**src/rtl/router_output_arbiter.sv**
```systemverilog
// Round-robin, wormhole-locking arbiter feeding one registered router output stage.
// Optional stall watchdog on the locked owner: define ROUTER_ARB_WATCHDOG_EN.
module router_output_arbiter #(
  parameter int NumInputs     = 5,
  parameter int Width         = 8,
  parameter int TimeoutCycles = 255
) (
  input  logic                           clk,
  input  logic                           rst,
  input  logic [NumInputs-1:0]           in_req,
  input  logic [NumInputs-1:0]           in_empty,
  input  logic [NumInputs*Width-1:0]     in_data,
  output logic [NumInputs-1:0]           in_rdreq,
  output logic                           out_valid,
  output logic [Width-1:0]               out_data,
  input  logic                           out_ready,
  output logic [$clog2(NumInputs)-1:0]   grant_owner,
  output logic                           err_timeout,
  output logic                           dbg_locked
);
  // Handshakes: in_rdreq[i] pops FIFO i at the next rising edge and is only raised
  // while FIFO i is non-empty; an output flit transfers on any edge where
  // out_valid & out_ready, and out_valid/out_data hold until that happens.
  localparam int IdxW = $clog2(NumInputs);
  localparam logic [IdxW:0] NumW = (IdxW+1)'(NumInputs);

  typedef enum logic {IDLE = 1'b0, LOCKED = 1'b1} state_t;

  state_t              state;
  logic [IdxW-1:0]     rr_ptr;
  logic [IdxW-1:0]     owner;
  logic [NumInputs-1:0] eligible;
  logic                slot_free;
  logic                grant_found;
  logic [IdxW-1:0]     grant_idx;
  logic [IdxW:0]       scan;
  logic                pop;
  logic [IdxW-1:0]     sel;
  logic [Width-1:0]    pop_data;
  logic                pop_tail;

  function automatic logic [IdxW-1:0] next_idx(input logic [IdxW-1:0] x);
    return (x == IdxW'(NumInputs - 1)) ? '0 : x + IdxW'(1);
  endfunction

  assign eligible    = in_req & ~in_empty;
  assign slot_free   = ~out_valid | out_ready;
  assign grant_owner = owner;
  assign dbg_locked  = (state == LOCKED);
  assign pop_tail    = pop_data[Width-1];

  // First eligible input at or after rr_ptr, wrapping modulo NumInputs.
  always_comb begin
    grant_found = 1'b0;
    grant_idx   = '0;
    scan        = '0;
    for (int k = 0; k < NumInputs; k++) begin
      scan = {1'b0, rr_ptr} + (IdxW+1)'(k);
      if (scan >= NumW) scan = scan - NumW;
      if (!grant_found && eligible[scan[IdxW-1:0]]) begin
        grant_found = 1'b1;
        grant_idx   = scan[IdxW-1:0];
      end
    end
  end

  // Reset gates the pop so a held lock cannot drain its FIFO during rst.
  always_comb begin
    sel = (state == LOCKED) ? owner : grant_idx;
    pop = 1'b0;
    if (!rst && slot_free) begin
      if (state == IDLE) pop = grant_found;
      else               pop = ~in_empty[owner];
    end
  end

  always_comb begin
    pop_data = '0;
    for (int i = 0; i < NumInputs; i++) begin
      if (sel == IdxW'(i)) pop_data = in_data[i*Width +: Width];
    end
  end

  always_comb begin
    in_rdreq = '0;
    for (int i = 0; i < NumInputs; i++) begin
      in_rdreq[i] = pop && (sel == IdxW'(i));
    end
  end

  always_ff @(posedge clk) begin
    if (rst) begin
      state     <= IDLE;
      rr_ptr    <= '0;
      owner     <= '0;
      out_valid <= 1'b0;
      out_data  <= '0;
    end else begin
      if (pop) begin
        out_valid <= 1'b1;
        out_data  <= pop_data;
      end else if (out_ready) begin
        out_valid <= 1'b0;
      end
      case (state)
        IDLE: begin
          if (pop) begin
            if (pop_tail) rr_ptr <= next_idx(grant_idx);
            else begin
              state <= LOCKED;
              owner <= grant_idx;
            end
          end
        end
        LOCKED: begin
          if (pop && pop_tail) begin
            state  <= IDLE;
            rr_ptr <= next_idx(owner);
          end
        end
        default: state <= IDLE;
      endcase
    end
  end

`ifdef ROUTER_ARB_WATCHDOG_EN
  logic [7:0] wd_cnt;

  // Counts cycles the locked owner sits empty; the error is sticky until rst.
  always_ff @(posedge clk) begin
    if (rst) begin
      wd_cnt      <= '0;
      err_timeout <= 1'b0;
    end else begin
      if (state != LOCKED || pop)              wd_cnt <= '0;
      else if (in_empty[owner] && wd_cnt != 8'hFF) wd_cnt <= wd_cnt + 8'd1;
      if (wd_cnt == 8'(TimeoutCycles)) err_timeout <= 1'b1;
    end
  end
`else
  assign err_timeout = 1'b0;
`endif

endmodule

```
**config.mk**
```make
export PLATFORM = ihp-sg13g2
export DESIGN_NAME = router_output_arbiter
export DESIGN_NICKNAME = d
export VERILOG_FILES = /design/src/rtl/router_output_arbiter.sv
export SDC_FILE = /design/constraint.sdc
export NUM_CORES = 1
export LEC_CHECK = 0
export BUFFER_PORTS_ARGS = -buffer_cell sg13g2_buf_2
export CAP_MARGIN = 20
export CORE_MARGIN = 22
export CORE_UTILIZATION = 40
export CTS_CLUSTER_SIZE = 8
export DETAILED_ROUTE_END_ITERATION = 7
export GPL_TIMING_DRIVEN = 0
export PLACE_DENSITY = 0.73
export SLEW_MARGIN = 10
export SYNTH_ARGS = -nofsm -noshare
export SYNTH_HDL_FRONTEND = slang
export SYNTH_SLANG_ARGS = --single-unit
```
**constraint.sdc**
```tcl
create_clock -name clk -period 7 [get_ports clk]
set_input_delay 1.05 -clock clk [delete_from_list [all_inputs] [get_ports clk]]
set_output_delay 1.05 -clock clk [all_outputs]
set_load 0.05 [all_outputs]
```
==> flow_results.org <==
** Logic synthesis
- Post-synthesis share of cell area spent on and, or, nand and nor gates :: 28.7%
- In this run the cell area of the synthesized design comes to 0.00328 mm2.
- For this run, the number of Yosys warnings is 1.
- Proportion of netlist area held by the largest area contributor :: 23.9%
- Compound-cell area share of the yosys netlist :: 28.8%
- Combinational family with the most area after synthesis :: compound AO/OA/AOI/OAI gates
- The largest total area in the synthesized netlist belongs to dfrbpq_1.
- The average instance in the mapped netlist occupies 12.8 um2.
- Of the synthesized area, sequential elements account for 23.9%.
- Measured against the total synthesized area, the mux share comes to 8.95%.
- Leading cell types by total area after synthesis :: dfrbpq_1 (24%), a221oi_1 (13%), o21ai_1 (7.2%)
- Synthesis instantiated 34 different standard cells from the library.
- Cells after synthesis :: 257
- Seq cells post-synth :: 16
- The most used flip-flop cell after synthesis is dfrbpq_1.
- Share of the synthesized netlist area taken by xor and xnor gates :: 1.77%

** Drt
- Final wirelength :: 10000 um
- Drc violations :: 0
- Total via count after detailed routing :: 2359
- DR WL/cell :: 27.8 um
- The routed design uses 404 um of Metal4 wire.
- Detailed routing placed a total of 4800 um of wire on Metal3.
- Once detail routing completed, the nets flagged for antenna violations numbered 0.
- Routed vias/inst :: 6.53
- The detailed router put a total of 4770 um of wire on Metal2.
- Before antenna repair, the detailed router went through 4 iterations.
- In this run, the number of DRC markers left after iteration 0 of detailed routing was 268.

** Cells and area
- Number of diodes :: 0
- NumNets Final :: 416
- Final std cells w/o fill :: 361
- Post-route standard cell area excluding fillers :: 0.00420 mm2
- In the layout the commonest cells are buf_2 (70), buf_1 (30), a221oi_1 (29), o21ai_1 (26), nor2_1 (18).
- Fraction of layout cells with a size suffix above 1 :: 23.5%
- Number of fill cells in the layout :: 472
- The library cell used most frequently in the layout, excluding fill and tap cells, is buf_2.
- Final core occ :: 53.5%
- Area added between synthesis and finish :: 27.9%

** Critical path
- STA classifies the critical path endpoint as an output pin.
- CP max stage cell :: a221oi_1
- Data on the critical path is required at its endpoint by 5.95 ns.
- The signal on the critical path passes through buf_2 > nand2b_1 > nand3b_1 > a21oi_1 > or3_2 > nor3_2 > a221oi_1 > nand3_1 > o21ai_1 > and2_1 > nor2b_1 > buf_2.
- Most prevalent standard cell on the critical path :: buf_2
- Along the worst path, the maximum fanout reaches 7.
- Crit path buffers/inverters :: 2
- The worst setup path is launched from a primary input.
- STA puts the critical path data arrival time at 3.45 ns.
- On the worst path, the slowest cell contributes a delay of 0.42 ns.
- In this design, the largest share of critical-path delay is due to simple AND/OR/NAND/NOR gates.
- By startpoint and endpoint, the worst setup path is classified as in -> out.

** Die
- The die covers 0.0181 mm2.
- The floorplan step set the die height to 135 um.
- Number of cell rows :: 23
- Initial Util :: 41.9%
- Horizontal die dimension :: 135 um
- The core region is 0.00785 mm2.
- The flow inserted 0 tap cells.
- In this run the count of I/O pins placed on the die edge is 72.

** Power
- Static Leak :: 247 nW
- Overall power of the completed layout :: 0.688 mW
- Sequential power share :: 26.7%
- Power share of the combinational group :: 66.3%
- Peak ir drop on the vdd network :: 0.00254 V
- Power density over the cells :: 164 mW/mm2
- The internal portion of the total power is 0.368 mW.
- Net Switching :: 0.319 mW
- In this run, the clock network consumes 7.0% of the power.
- Net switching is 46.4% of the power.

** STA
- Setup slack on the critical path of the routed design comes to 2.50 ns.
- Tcrit/Tclk final :: 64.3%
- The number of max-fanout violations in the final report was 0.
- Between clock sinks in the finished design, the worst skew comes to 0.00950 ns.
- Final-layout setup total negative slack :: 0 ns
- At the pin with the least slew margin, the transition time is 0.476 ns.
- FMAX :: 222 MHz
- The worst pin sits at a relative slew slack of 81.0%.
- RSZ-0062 raised after global routing :: false
- Crit path time final :: 4.50 ns
- The final hold violation count is 0.
- Setup-violating endpoint count in the final report :: 0
- The max-slew violation count came to 0.
- Worst Hold Margin :: 0.308 ns

** GRT
- Aggregate global-route resource usage :: 7.62%
- Global routing finished with a remaining overflow of 0.
- Vias in the first global route :: 2324
- Global-route wire length before repair :: 15300 um
- The number of antenna violations at the first check in global routing was 0.
- Maximum number of pins on one net before global-route repair :: 9

** Placed design
- In this run the tool buffered the top-level ports with 69 buffer cells.
- Minimum setup slack after placement :: 2.59 ns
- DP Cell Count :: 356
- After detailed placement, the total cell area comes to 0.00413 mm2.
- Once detailed placement completed, the half-perimeter wirelength came to 8300 um.
- Final estimated routing congestion in global placement :: 0.609

** Clock network
- Cts-stage hold buffer count :: 0
- Gates resized during post-CTS repair numbered 0.
- CTS tree :: built
- The H-tree was split into 2 levels.
- Clock tree synthesis found a total of 16 sinks.
- The clock passes through at most 2 buffers.
- Number of buffers added by the clock tree synthesis step :: 5
- Post-CTS timing repair inserted 0 buffers for setup.
- Worst-Skew Late Latency :: 0.19 ns
- Clock-pin slew reported for the worst setup and hold paths after clock tree synthesis :: 0.04 ns
- The tree is rooted in a buf_4.

** Run status
- The run finished with clean final reports.

** Hold path
- The worst hold path belongs to the class reg -> reg.

** Job
- The tool flagged a number of max-cap violations equal to 0.
[worst register-to-register path, stage delays in order, from the launching register on]
cell and delay [ns]:
dfrbpq_1 0.24, nor2b_2 0.15, buf_8 0.09, buf_1 0.18, nand2_2 0.07, a221oi_1 0.34
or3_2 0.24, nor3_2 0.07, a221oi_1 0.42, or2_1 0.17, a221oi_1 0.08, buf_4 0.10
buf_1 0.15, a221oi_1 0.45, nor2b_1 0.28, a221oi_1 0.13
[layer usage]
layer,GRT usage (%),share of wire [%]
Metal4,0.158,4.0
Metal2,18.4,48
Metal3,12.7,48
Metal5,0,0.54
[registers in the layout, indices dropped and copies added (netlist names)]
register	count
grant_owner	3
dbg_locked	1
out_data	8
rr_ptr	3
out_valid	1
[power groups by stage]
stage,combinational [mW],sequential [mW],clock (mW)
after global placement,0.429,0.184,0
after CTS,0.449,0.184,0.0496
after floorplan,0.274,0.232,0
final,0.456,0.184,0.0480
after global routing,0.489,0.186,0.0530
after detailed placement,0.447,0.185,0
[synthesized netlist by cell type (3+ instances only)]
cell type,number
mux2_1,12
or2_1,4
inv_1,16
or3_1,3
nor2b_2,4
nor2b_1,10
dfrbpq_1,16
buf_1,15
nor2_1,18
nor4_1,5
and2_1,9
nand2b_1,7
nand3_1,12
nand2_1,17
o21ai_1,26
nor3_1,6
a22oi_1,13
a221oi_1,29
a21oi_1,15
[final cells by class]
class,count,area [um2],share of cell area [%]
plain buffers,18,156,3.71
repair buffers,84,735,17.5
flip-flops and latches,16,784,18.7
inverters,16,87.1,2.07
clock buffers,5,72.6,1.73
multi-input cells,205,2240,53.4
tie cells,17,123,2.94
[final timing paths]
kind | startpoint | to | slack (ns) | cells after the start
setup / recovery | in_empty[2] | in_rdreq[4] | 2.50 | 12
hold / removal | out_data[3] | out_data[3] | 0.31 | 2
setup reg to reg | rr_ptr[0] | grant_owner[1] | 3.72 | 15
hold reg to reg | out_data[3] | out_data[3] | 0.31 | 2
[kinds of logic after synthesis]
logic type                after synthesis
other                                   2
buffers and inverters                  34
xor gates and xnor gates                4
muxes                                  14
and+or+nand+nor                       103
AOI/OAI and AO/OA                      84
DFF                                    16
Note: power is estimated with default switching activity, not from simulation.
